==> src/rtl/multicycle_control_pkg.sv <==
// Shared encodings for the multicycle datapath controller: opcodes, FSM states,
// ALU operation codes and ALU B-operand select codes.
package multicycle_control_pkg;

    localparam logic [5:0] OP_RTYPE = 6'b000000;
    localparam logic [5:0] OP_LW    = 6'b100011;
    localparam logic [5:0] OP_SW    = 6'b101011;
    localparam logic [5:0] OP_ADDI  = 6'b001000;
    localparam logic [5:0] OP_ANDI  = 6'b001100;
    localparam logic [5:0] OP_ORI   = 6'b001101;
    localparam logic [5:0] OP_BEQ   = 6'b000100;
    localparam logic [5:0] OP_BNE   = 6'b000101;

    typedef enum logic [3:0] {
        S_FETCH  = 4'd0,
        S_DECODE = 4'd1,
        S_MEMADR = 4'd2,
        S_MEMRD  = 4'd3,
        S_MEMWB  = 4'd4,
        S_MEMWR  = 4'd5,
        S_REXEC  = 4'd6,
        S_RWB    = 4'd7,
        S_IEXEC  = 4'd8,
        S_IWB    = 4'd9,
        S_BRANCH = 4'd10
    } state_t;

    localparam logic [2:0] ALUOP_ADD   = 3'b000;
    localparam logic [2:0] ALUOP_SUB   = 3'b001;
    localparam logic [2:0] ALUOP_FUNCT = 3'b010;
    localparam logic [2:0] ALUOP_ADDI  = 3'b100;
    localparam logic [2:0] ALUOP_ANDI  = 3'b101;
    localparam logic [2:0] ALUOP_ORI   = 3'b111;

    localparam logic [1:0] SRCB_REGB   = 2'b00;
    localparam logic [1:0] SRCB_FOUR   = 2'b01;
    localparam logic [1:0] SRCB_IMM    = 2'b10;
    localparam logic [1:0] SRCB_IMMSH  = 2'b11;

    // Unlisted opcodes map to FETCH, which is how DECODE abandons them.
    function automatic state_t decode_target(input logic [5:0] op);
        case (op)
            OP_RTYPE:                  return S_REXEC;
            OP_LW, OP_SW:              return S_MEMADR;
            OP_ADDI, OP_ANDI, OP_ORI:  return S_IEXEC;
            OP_BEQ, OP_BNE:            return S_BRANCH;
            default:                   return S_FETCH;
        endcase
    endfunction

    function automatic logic is_legal(input logic [5:0] op);
        return decode_target(op) != S_FETCH;
    endfunction

endpackage

==> src/rtl/multicycle_control_outputs.sv <==
// Combinational output decode for the multicycle controller; reset forces every
// control line low and the debug state to zero.
module mc_ctrl_outputs
    import multicycle_control_pkg::*;
#(
    parameter int unsigned ALUOP_W = 3
) (
    input  logic               rst,
    input  state_t             cur_state,
    input  logic [5:0]         opcode,
    input  logic               mem_ready,
    output logic               pc_write,
    output logic               pc_write_cond,
    output logic               branch_ne,
    output logic               i_or_d,
    output logic               mem_read,
    output logic               mem_write,
    output logic               ir_write,
    output logic               mem_to_reg,
    output logic               reg_dest,
    output logic               reg_write,
    output logic               alu_src_a,
    output logic               ext_zero,
    output logic               pc_source,
    output logic               illegal_op,
    output logic [1:0]         alu_src_b,
    output logic [ALUOP_W-1:0] alu_op,
    output logic [3:0]         state
);

    logic [2:0] aluop;
    logic       imm_zext;
    logic [2:0] imm_aluop;

    always_comb begin
        imm_zext  = (opcode == OP_ANDI) || (opcode == OP_ORI);
        imm_aluop = (opcode == OP_ANDI) ? ALUOP_ANDI :
                    (opcode == OP_ORI)  ? ALUOP_ORI  : ALUOP_ADDI;
    end

    always_comb begin
        pc_write      = 1'b0;
        pc_write_cond = 1'b0;
        branch_ne     = 1'b0;
        i_or_d        = 1'b0;
        mem_read      = 1'b0;
        mem_write     = 1'b0;
        ir_write      = 1'b0;
        mem_to_reg    = 1'b0;
        reg_dest      = 1'b0;
        reg_write     = 1'b0;
        alu_src_a     = 1'b0;
        ext_zero      = 1'b0;
        pc_source     = 1'b0;
        illegal_op    = 1'b0;
        alu_src_b     = SRCB_REGB;
        aluop         = ALUOP_ADD;
        if (!rst) begin
            case (cur_state)
                S_FETCH: begin
                    mem_read  = 1'b1;
                    alu_src_b = SRCB_FOUR;
                    ir_write  = mem_ready;
                    pc_write  = mem_ready;
                end
                S_DECODE: begin
                    alu_src_b  = SRCB_IMMSH;
                    illegal_op = !is_legal(opcode);
                end
                S_MEMADR: begin
                    alu_src_a = 1'b1;
                    alu_src_b = SRCB_IMM;
                end
                S_MEMRD: begin
                    mem_read = 1'b1;
                    i_or_d   = 1'b1;
                end
                S_MEMWB: begin
                    reg_write  = 1'b1;
                    mem_to_reg = 1'b1;
                end
                // The write strobe fires only in the completing cycle so wait
                // cycles never repeat the store.
                S_MEMWR: begin
                    i_or_d    = 1'b1;
                    mem_write = mem_ready;
                end
                S_REXEC: begin
                    alu_src_a = 1'b1;
                    aluop     = ALUOP_FUNCT;
                end
                S_RWB: begin
                    reg_write = 1'b1;
                    reg_dest  = 1'b1;
                end
                S_IEXEC: begin
                    alu_src_a = 1'b1;
                    alu_src_b = SRCB_IMM;
                    aluop     = imm_aluop;
                    ext_zero  = imm_zext;
                end
                S_IWB: begin
                    reg_write = 1'b1;
                    aluop     = imm_aluop;
                    ext_zero  = imm_zext;
                end
                S_BRANCH: begin
                    alu_src_a     = 1'b1;
                    aluop         = ALUOP_SUB;
                    pc_write_cond = 1'b1;
                    pc_source     = 1'b1;
                    branch_ne     = (opcode == OP_BNE);
                end
                default: ;
            endcase
        end
    end

    assign alu_op = ALUOP_W'(aluop);
    assign state  = rst ? 4'd0 : 4'(cur_state);

endmodule

==> src/rtl/multicycle_control.sv <==
// Multicycle datapath controller: state register plus next-state logic, with
// the control-line decode in mc_ctrl_outputs.
module multicycle_control
    import multicycle_control_pkg::*;
#(
    parameter int unsigned ALUOP_W = 3
) (
    input  logic               clk,
    input  logic               rst,
    input  logic [5:0]         opcode,
    input  logic               mem_ready,
    output logic               pc_write,
    output logic               pc_write_cond,
    output logic               branch_ne,
    output logic               i_or_d,
    output logic               mem_read,
    output logic               mem_write,
    output logic               ir_write,
    output logic               mem_to_reg,
    output logic               reg_dest,
    output logic               reg_write,
    output logic               alu_src_a,
    output logic               ext_zero,
    output logic               pc_source,
    output logic               illegal_op,
    output logic [1:0]         alu_src_b,
    output logic [ALUOP_W-1:0] alu_op,
    output logic [3:0]         state
);

    state_t state_q;

    always_ff @(posedge clk) begin
        if (rst) begin
            state_q <= S_FETCH;
        end else begin
            case (state_q)
                S_FETCH:  if (mem_ready) state_q <= S_DECODE;
                S_DECODE: state_q <= decode_target(opcode);
                S_MEMADR: state_q <= (opcode == OP_LW) ? S_MEMRD : S_MEMWR;
                S_MEMRD:  if (mem_ready) state_q <= S_MEMWB;
                S_MEMWR:  if (mem_ready) state_q <= S_FETCH;
                S_REXEC:  state_q <= S_RWB;
                S_IEXEC:  state_q <= S_IWB;
                default:  state_q <= S_FETCH;
            endcase
        end
    end

    mc_ctrl_outputs #(.ALUOP_W(ALUOP_W)) u_outputs (
        .rst           (rst),
        .cur_state     (state_q),
        .opcode        (opcode),
        .mem_ready     (mem_ready),
        .pc_write      (pc_write),
        .pc_write_cond (pc_write_cond),
        .branch_ne     (branch_ne),
        .i_or_d        (i_or_d),
        .mem_read      (mem_read),
        .mem_write     (mem_write),
        .ir_write      (ir_write),
        .mem_to_reg    (mem_to_reg),
        .reg_dest      (reg_dest),
        .reg_write     (reg_write),
        .alu_src_a     (alu_src_a),
        .ext_zero      (ext_zero),
        .pc_source     (pc_source),
        .illegal_op    (illegal_op),
        .alu_src_b     (alu_src_b),
        .alu_op        (alu_op),
        .state         (state)
    );

endmodule
==> config.mk <==
export PLATFORM = ihp-sg13g2
export DESIGN_NAME = multicycle_control
export DESIGN_NICKNAME = d
export VERILOG_FILES = /design/src/rtl/multicycle_control_pkg.sv /design/src/rtl/multicycle_control_outputs.sv /design/src/rtl/multicycle_control.sv
export SDC_FILE = /design/constraint.sdc
export NUM_CORES = 1
export LEC_CHECK = 0
export ABC_AREA = 1
export BUFFER_PORTS_ARGS = -buffer_cell sg13g2_buf_2
export CAP_MARGIN = 5
export CORE_AREA = 25 25 88 91
export DETAILED_ROUTE_END_ITERATION = 10
export DIE_AREA = 0 0 113 116
export GPL_TIMING_DRIVEN = 0
export PLACE_DENSITY = 0.47
export SYNTH_ARGS = -nofsm -noshare
export SYNTH_HDL_FRONTEND = slang
export SYNTH_SLANG_ARGS = --single-unit
==> constraint.sdc <==
create_clock -name clk -period 3.05 [get_ports clk]
set_clock_uncertainty 0.2 [all_clocks]
set_input_delay 0.4575 -clock clk [delete_from_list [all_inputs] [get_ports clk]]
set_output_delay 0.4575 -clock clk [all_outputs]
set_load 0.005 [all_outputs]
==> reports/qor.yml, run 1 <==
numCtsBuffers: 3
rsz0062_at_grt: "no"
min_path_type: "register to register"
gp_congestion: 0.543
fin_crit_ns: 1.81
die_w_um: 113
critPathCaptureType: "output pin"
netlist_instances: 102
routed_wl_um: 2970
drc: 0
tritoncts: "built"
p_total_mw: 0.291
ys.flop_type: "dfrbpq_1"
cts_hold_buf: 0
critical_path.slowest_cell: "nand4_1"
largest_register: "state_q"
portBuffers: 31
period_share_pct: 59.4
setup_viol: 0
fmax_ghz: 0.552
avgRoutedWirePerCell_um: 21.2
fill_cells: 302
ys_types: 21
hold_violations: 0
cp-startpoint: "rst"
ys_warn_count: 1
cap_violations: 0
clock-sinks: 4
max-vdd-ir-drop_uv: 1210
synthTopCellsByCount: "21 x nand2_1, 20 x nor2_1, 14 x inv_1, 9 x a21oi_1, 6 x nand3_1"
synth_top_area_share_pct: 20.1
grt_max_degree: 9
metal2Wirelength_um: 1710
grt_usage_pct: 3.16
slowest_delay_ns: 0.19
postCtsSetupRepairBufs: 0
cts_buffer_depth: 2
insertion_delay_ns: 0.14
tapCellCount: 0
place_inst: 137
diodes: 0
crit_required_ns: 2.39
ys_seq_area_share_pct: 20.1
worst_pin_slew_ns: 0.178
fin_setup_tns_ns: 0
drv_fanout: 0
fp-row-count: 17
slew-limit-headroom_pct: 92.9
powerDensity_nw_per_um2: 222
ys_ff_latch: 4
synth_area_leader_cell: "dfrbpq_1"
crit_fanout: 6
top_regs: "state_q: 4 flops"
ant_nets: 0
syn-cell-area_sq_um: 976
drtIter0Drc: 55
path_clk_slew_ns: 0.03
worstSetupPathType: "input pin to output pin"
cts-root-buf: "buf_2"
grt_pass1_vias: 787
ys_top_cells_by_area: "dfrbpq_1 20%, nand2_1 16%, nor2_1 15%"
initial_utilization_pct: 24.3
grt_first_pass_wirelength_um: 4710
nets: 151
cp.arrival_ns: 1.16
cp_cell_sequence: "buf_2 > nor4_2 > nand4_1 > o21ai_1 > buf_2"
gr-total-overflow: 0
htree_num_levels: 1
vias: 739
metal4_length_um: 32
yosysMostFrequentCell: "nand2_1"
maxSlewViolCount: 0
dr.pass1.iters: 4
ctsResizeCount: 0
fin_hold_ws_ns: 0.181
largest_register_ff_count: 4
r2r-start: "state_q[1]$_SDFFE_PP0P_"
status: "finished, final reports clean"
area_growth_pct: 34.6
critPathMostFrequentCell: "buf_2"
core_area_sq_um: 4010
hpwlAfterDp_um: 2660
leakagePower_nw: 169
die_y_um: 116
hp-start: "state_q[0]$_SDFFE_PP0P_"
via_per_inst: 5.28
avgSynthCellArea_sq_um: 9.57
layout.cells.non_filler: 140
drive_above_1_share_pct: 29.3
top_level_ports: 32
metal3_length_um: 1230
startpoint_type: "input pin"
dieArea_sq_um: 13100
antenna_found_initial: 0
[cell families after synthesis]
logic type | after synthesis | synth area share, %
AND/OR/NAND/NOR | 63 | 53.5
flip-flops | 4 | 20.1
AO/OA/AOI/OAI | 14 | 13.0
buffers and inverters | 20 | 12.6
other | 1 | 0.743
[per-stage QoR]
stage	worst slack, ns	instance area (sq um)	util (%)
5_1_grt	1.14	1310	32.8
4_1_cts	1.21	1310	32.8
3_5_place_dp	1.21	1290	32.1
6_report	1.24	1310	32.8
3_3_place_gp	1.23	1280	31.9
2_1_floorplan	1.47	998	-
[per-layer routing]
layer | global-route usage (%) | vias up | part of all wire, %
Metal1 | - | 396 | -
Metal2 | 8.44 | 335 | 57
Metal3 | 4.59 | 8 | 41
Metal4 | 0 | 0 | 1.1
Metal5 | 0 | - | 0
[power breakdown]
group	switching (mW)	internal [mW]
Combinational	0.0898	0.0600
Sequential	0.0179	0.0909
Clock	0.0131	0.0192
Total	0.121	0.170
[critical path, delay by kind of cell]
family,cells,cell delay [ns]
buffers and inverters,2,0.20
and+or+nand+nor,2,0.37
AOI/OAI and AO/OA,1,0.13
[cell usage in the layout, fill, tap and decap left out, drive strengths merged]
cell type,netlist,layout
a21oi,9,9
and2,1,1
buf,3,38
dfrbpq,4,4
inv,17,17
nand2,23,23
nand2b,1,1
nand3,6,6
nand3b,1,1
nand4,1,1
nor2,21,21
nor2b,2,2
nor3,5,5
nor4,2,2
o21ai,5,5
tiehi,1,4
[worst paths after layout]
kind         cells past startpoint  slack (ns)                 endpoint
max                              5        1.24                alu_op[1]
min                              2        0.18  state_q[0]$_SDFFE_PP0P_
max reg2reg                      7        1.84  state_q[1]$_SDFFE_PP0P_
min reg2reg                      2        0.18  state_q[0]$_SDFFE_PP0P_
[layout make-up]
cell class	count	area, sq um	share of cell area, %
multi-input cells	77	650	49.4
repair buffers	32	288	22.0
flip-flops and latches	4	196	14.9
inverters	17	102	7.73
tie cells	4	29.0	2.21
clock buffers	3	27.2	2.07
plain buffers	3	21.8	1.66
(Power assumes the default switching activity.)
==> run 2, diff against run 1 <==
--- a/config.mk
+++ b/config.mk
@@ -12,7 +12,7 @@
 export DETAILED_ROUTE_END_ITERATION = 10
 export DIE_AREA = 0 0 113 116
 export GPL_TIMING_DRIVEN = 0
-export PLACE_DENSITY = 0.47
+export PLACE_DENSITY = 0.49
 export SYNTH_ARGS = -nofsm -noshare
 export SYNTH_HDL_FRONTEND = slang
 export SYNTH_SLANG_ARGS = --single-unit
==> constraint.sdc (replaced) <==
create_clock -name clk -period 1.5 [get_ports clk]
set_clock_uncertainty 0.2 [all_clocks]
set_input_delay 0.225 -clock clk [delete_from_list [all_inputs] [get_ports clk]]
set_output_delay 0.225 -clock clk [all_outputs]
set_load 0.005 [all_outputs]
==> run 2 against run 1 <==
Largest power group unchanged. Combinational power up 100%. Clock power up 98%. Core utilization up 0.27 points. Global-route usage up 0.10 points. Largest cell class unchanged.
==> reports/qor.yml, run 2 (synthesized netlist as in run 1, its figures left out) <==
status: "finished, final reports clean"  # unchanged
pre_cts_slack_ns: 0.130  # was 1.21 ns
drc: 0  # unchanged
grt_usage_pct: 3.26  # was 3.16%
critPathCaptureType: "output pin"  # unchanged
initial_utilization_pct: 24.3  # unchanged
fp-row-count: 17  # unchanged
placed_area_sq_um: 1290  # unchanged
final_util_pct: 33.0  # was 32.8%
largest_register: "state_q"  # unchanged
portBuffers: 31  # unchanged
layout.cells.non_filler: 141  # was 140
grt_pass1_vias: 736  # was 787
slowest_delay_ns: 0.25  # was 0.19 ns
min_path_type: "input pin to register"  # was register to register
layout_common_cells: "34 x buf_2, 21 x nand2_1, 19 x nor2_1"  # was 34 x buf_2, 21 x nand2_1, 20 x nor2_1
largest_register_ff_count: 4  # unchanged
diodes: 0  # unchanged
critical_path.slowest_cell: "dfrbpq_1"  # was nand4_1
drtIter0Drc: 44  # was 55
startpoint_type: "register"  # was input pin
p_comb_share_pct: 51.7  # was 51.5%
fin_setup_tns_ns: 0  # unchanged
fin_crit_ns: 1.43
hpwlAfterDp_um: 2650  # was 2660 um
top_level_ports: 32  # unchanged
fin_hold_ws_ns: 0.125  # was 0.181 ns
final_common_cell: "buf_2"  # unchanged
die_w_um: 113  # unchanged
regArea_sq_um: 196  # unchanged
dr.pass1.iters: 4  # unchanged
r2r-start: "state_q[1]$_SDFFE_PP0P_"  # unchanged
ant_nets: 0  # unchanged
place_inst: 137  # unchanged
avgRoutedWirePerCell_um: 21.3  # was 21.2 um
vias: 715  # was 739
insertion_delay_ns: 0.13  # was 0.14 ns
period_share_pct: 95.2
cts_buffer_depth: 2  # unchanged
worstSetupPathType: "register to output pin"  # was input pin to output pin
switching_power_mw: 0.246  # was 0.121 mW
dieArea_sq_um: 13100  # unchanged
gr-total-overflow: 0  # unchanged
clock-sinks: 4  # unchanged
top_regs: "state_q: 4 flops"  # unchanged
drive_above_1_share_pct: 29.8  # was 29.3%
grt_first_pass_wirelength_um: 4780  # was 4710 um
core_area_sq_um: 4010  # unchanged
rsz0062_at_grt: "yes"  # was no
cts_hold_buf: 0  # unchanged
drv_fanout: 0  # unchanged
intPower_mw: 0.347  # was 0.170 mW
cp.arrival_ns: 1.00  # was 1.16 ns
nets: 152  # was 151
slew-limit-headroom_pct: 92.7  # was 92.9%
p_clk_share_pct: 10.8  # was 11.1%
hold_violations: 0  # unchanged
fill_cells: 309  # was 302
cp-startpoint: "state_q[1]$_SDFFE_PP0P_"  # was rst
p_total_mw: 0.593  # was 0.291 mW
worst_pin_slew_ns: 0.184  # was 0.178 ns
multiInputGateArea_sq_um: 653  # was 650 sq um
cts-root-buf: "buf_2"  # unchanged
area_growth_pct: 35.7  # was 34.6%
sw_frac_of_total_pct: 41.4  # was 41.5%
metal4_length_um: 8  # was 32 um
routed_wl_um: 3010  # was 2970 um
powerDensity_nw_per_um2: 448  # was 222 nW/um^2
hp-start: "mem_ready"  # was state_q[0]$_SDFFE_PP0P_
leakagePower_nw: 166  # was 169 nW
cap_violations: 0  # unchanged
tritoncts: "built"  # unchanged
maxSlewViolCount: 0  # unchanged
htree_num_levels: 1  # unchanged
tapCellCount: 0  # unchanged
grt_max_degree: 9  # unchanged
setup_viol: 0  # unchanged
metal3_length_um: 1140  # was 1230 um
p_seq_share_pct: 37.5  # was 37.4%
max-vdd-ir-drop_uv: 4590  # was 1210 uV
cp_cell_sequence: "nor4_2 > nand4_1 > buf_1 > nand2_1 > buf_2"  # was buf_2 > nor4_2 > nand4_1 > o21ai_1 > buf_2
crit_required_ns: 1.07  # was 2.39 ns
path_clk_slew_ns: 0.03  # about the same
crit_fanout: 7  # was 6
via_per_inst: 5.07  # was 5.28
fmax_ghz: 0.700
stdcell_area_sq_um: 1320  # was 1310 sq um
metal2Wirelength_um: 1860  # was 1710 um
antenna_found_initial: 0  # unchanged
worst_slack_ns: 0.0717  # was 1.24 ns
numCtsBuffers: 3  # unchanged
gp_congestion: 0.537  # was 0.543
die_y_um: 116  # unchanged
[run 2: repair_timing]
item | 4_1_cts | 5_1_grt
setup buffers | 0 | 1
endpoints found under the setup margin | 0 | 4
resized for setup | 0 | 1
[run 2: worst paths after layout]
check | to | slack, ns | depth (start not counted)
max | alu_op[0] | 0.07 | 5
min | state_q[0]$_SDFFE_PP0P_ | 0.13 | 4
max reg2reg | state_q[1]$_SDFFE_PP0P_ | 0.31 | 7
min reg2reg | state_q[0]$_SDFFE_PP0P_ | 0.18 | 2
[run 2: final cells by class]
| cell class | instances | share of cell area [%] |
|---|---|---|
| repair buffers | 33 | 22.3 |
| tie cells | 4 | 2.19 |
| clock buffers | 3 | 2.05 |
| inverters | 17 | 7.67 |
| plain buffers | 3 | 1.64 |
| flip-flops and latches | 4 | 14.8 |
| multi-input cells | 77 | 49.3 |
[run 2: power by group through the flow]
stage / sequential (mW) / clock, mW / combinational (mW)
finish: 0.222 / 0.0642 / 0.307
global route: 0.226 / 0.0762 / 0.352
CTS: 0.221 / 0.0671 / 0.311
detailed placement: 0.222 / 0 / 0.309
global placement: 0.223 / 0 / 0.308
floorplan: 0.212 / 0 / 0.193
[run 2: critical path: cells and delay by family, from the launching register on]
kind | cells | cell delay (ns)
DFF | 1 | 0.25
buffers and inverters | 2 | 0.19
and+or+nand+nor | 3 | 0.42
[run 2: routing by layer]
metal   up-vias  share of wire [%]  global-route usage, %
Metal2      314                 62                   9.25
Metal3        2                 38                   4.31
Metal5        -                  0                      0
Metal4        0               0.27                      0
Metal1      399                  -                      -
==> run 3, diff against run 2 <==
--- a/config.mk
+++ b/config.mk
@@ -8,9 +8,9 @@
 export ABC_AREA = 1
 export BUFFER_PORTS_ARGS = -buffer_cell sg13g2_buf_2
 export CAP_MARGIN = 5
-export CORE_AREA = 25 25 88 91
+export CORE_AREA = 18 18 81 84
 export DETAILED_ROUTE_END_ITERATION = 10
-export DIE_AREA = 0 0 113 116
+export DIE_AREA = 0 0 99 102
 export GPL_TIMING_DRIVEN = 0
 export PLACE_DENSITY = 0.49
 export SYNTH_ARGS = -nofsm -noshare
==> run 3 against run 2 <==
First-iteration DRC count grew 4.5%. Via count shrank 1.4%. Maximum frequency grew 1.5%. Die area shrank 23%. Critical path type unchanged.
==> reports/qor.yml, run 3 (synthesized netlist as in run 1, its figures left out) <==
status: "finished, final reports clean"  # unchanged
period_share_pct: 93.8  # was 95.2%
cp.arrival_ns: 0.98  # was 1.00 ns
critical_path.slowest_cell: "dfrbpq_1"  # unchanged
critPathCaptureType: "output pin"  # unchanged
clock-sinks: 4  # unchanged
maxSlewViolCount: 0  # unchanged
startpoint_type: "register"  # unchanged
cap_violations: 0  # unchanged
antenna_found_initial: 0  # unchanged
crit_fanout: 7  # unchanged
leakagePower_nw: 166  # about the same
r2r_slack_ns: 0.30  # was 0.31 ns
dr.pass1.iters: 4  # unchanged
worst_pin_slew_ns: 0.172  # was 0.184 ns
cp-startpoint: "state_q[1]$_SDFFE_PP0P_"  # unchanged
r2r-start: "state_q[1]$_SDFFE_PP0P_"  # unchanged
metal3_length_um: 1060  # was 1140 um
gr-total-overflow: 0  # unchanged
drc: 0  # unchanged
dieArea_sq_um: 10100  # was 13,100 sq um
hold_violations: 0  # unchanged
setup_viol: 0  # unchanged
largest_register_ff_count: 4  # unchanged
grt_max_degree: 9  # unchanged
die_y_um: 102  # was 116 um
powerDensity_nw_per_um2: 443  # was 448 nW/um^2
routed_wl_um: 2780  # was 3010 um
fin_setup_tns_ns: 0  # unchanged
path_clk_slew_ns: 0.03  # about the same
vias: 705  # was 715
gp_congestion: 0.436  # was 0.537
cts-root-buf: "buf_2"  # unchanged
core_area_sq_um: 4010  # unchanged
fin_crit_ns: 1.41  # was 1.43 ns
stdcell_area_sq_um: 1350  # was 1320 sq um
hpwlAfterDp_um: 2470  # was 2650 um
top_level_ports: 32  # unchanged
area_growth_pct: 37.9  # was 35.7%
p_total_mw: 0.596  # was 0.593 mW
insertion_delay_ns: 0.13  # about the same
avgRoutedWirePerCell_um: 19.3  # was 21.3 um
pre_cts_slack_ns: 0.142  # was 0.130 ns
ant_nets: 0  # unchanged
grt_pass1_vias: 723  # was 736
slowest_delay_ns: 0.25  # about the same
worstSetupPathType: "register to output pin"  # unchanged
placed_area_sq_um: 1290  # unchanged
nets: 155  # was 152
largest_register: "state_q"  # unchanged
portBuffers: 31  # unchanged
layout_common_cells: "34 x buf_2, 21 x nand2_1, 19 x nor2_1"  # unchanged
crit_required_ns: 1.07  # about the same
metal2Wirelength_um: 1690  # was 1860 um
tapCellCount: 0  # unchanged
fmax_ghz: 0.711  # was 0.700 GHz
cp_cell_sequence: "nor4_2 > nand4_1 > buf_1 > nand2_1 > buf_2"  # unchanged
slew-limit-headroom_pct: 93.1  # was 92.7%
r2r_cells: 7  # unchanged
tritoncts: "built"  # unchanged
grt_usage_pct: 3.95  # was 3.26%
cts_buffer_depth: 2  # unchanged
diodes: 0  # unchanged
worst_slack_ns: 0.0935  # was 0.0717 ns
metal4_length_um: 34  # was 8 um
htree_num_levels: 1  # unchanged
rr_endpoint: "state_q[1]$_SDFFE_PP0P_"  # unchanged
final_common_cell: "buf_2"  # unchanged
endpoint: "alu_op[0]"  # unchanged
die_w_um: 99  # was 113 um
top_regs: "state_q: 4 flops"  # unchanged
min_path_type: "input pin to register"  # unchanged
fp-row-count: 17  # unchanged
drive_above_1_share_pct: 29.2  # was 29.8%
via_per_inst: 4.90  # was 5.07
initial_utilization_pct: 24.3  # unchanged
numCtsBuffers: 3  # unchanged
rsz0062_at_grt: "no"  # was yes
drtIter0Drc: 46  # was 44
drv_fanout: 0  # unchanged
grt_first_pass_wirelength_um: 4480  # was 4780 um
max-vdd-ir-drop_uv: 3850  # was 4590 uV
cts_hold_buf: 0  # unchanged
-- run 3: cell count changes in the layout (fill, tap and decap cells not counted) --
| cell | before | now |
|---|---|---|
| buf_1 | 5 | 8 |
-- run 3: how the worst min path moves through the flow --
stage | slack (ns) | cells past startpoint | start | to
detailed placement | 0.19 | 2 | state_q[0]$_SDFFE_PP0P_ | state_q[0]$_SDFFE_PP0P_
floorplan | 0.14 | 2 | state_q[0]$_SDFFE_PP0P_ | state_q[0]$_SDFFE_PP0P_
CTS | 0.13 | 4 | mem_ready | state_q[0]$_SDFFE_PP0P_
global placement | 0.18 | 2 | state_q[0]$_SDFFE_PP0P_ | state_q[0]$_SDFFE_PP0P_
global route | 0.14 | 4 | mem_ready | state_q[0]$_SDFFE_PP0P_
finish | 0.13 | 4 | mem_ready | state_q[0]$_SDFFE_PP0P_
-- run 3: area by class of cell --
type,count,area (sq um)
Tie cell,4,29.0
Multi-Input combinational cell,77,653
Inverter,17,102
Fill cell,303,2660
Sequential cell,4,196
Buffer,3,21.8
Timing Repair Buffer,36,318
Clock buffer,3,27.2
-- run 3: metal layers --
metal / vias to the layer above / part of all wire [%] / track usage (%)
Metal1: 404 / - / -
Metal5: - / 0 / 0
Metal3: 10 / 38 / 5.24
Metal2: 291 / 61 / 11.2
Metal4: 0 / 1.2 / 0
-- run 3: repair_timing --
item	4_1_cts	5_1_grt
setup buffers	0	4
endpoints found under the setup margin	0	4
gates resized for setup	0	1
-- run 3: report_power, final --
| part | total, mW | internal, mW | switching [mW] |
|---|---|---|---|
| Combinational | 0.312 | 0.129 | 0.183 |
| Sequential | 0.223 | 0.185 | 0.0376 |
| Clock | 0.0617 | 0.0389 | 0.0227 |
| Total | 0.596 | 0.353 | 0.243 |
-- run 3: metrics by stage --
| step | utilization, % | cells | hold slack [ns] |
|---|---|---|---|
| 2_1_floorplan | - | 105 | 0.136 |
| 3_3_place_gp | 31.9 | 136 | 0.181 |
| 3_5_place_dp | 32.1 | 137 | 0.187 |
| 4_1_cts | 32.8 | 140 | 0.130 |
| 5_1_grt | 33.6 | 144 | 0.144 |
| 6_report | 33.6 | 144 | 0.127 |
-- run 3: worst max-delay path: cells and delay by family (launching register included) --
kind          cells  cell delay, ns
buf+inv           2            0.19
simple gates      3            0.40
flops             1            0.25
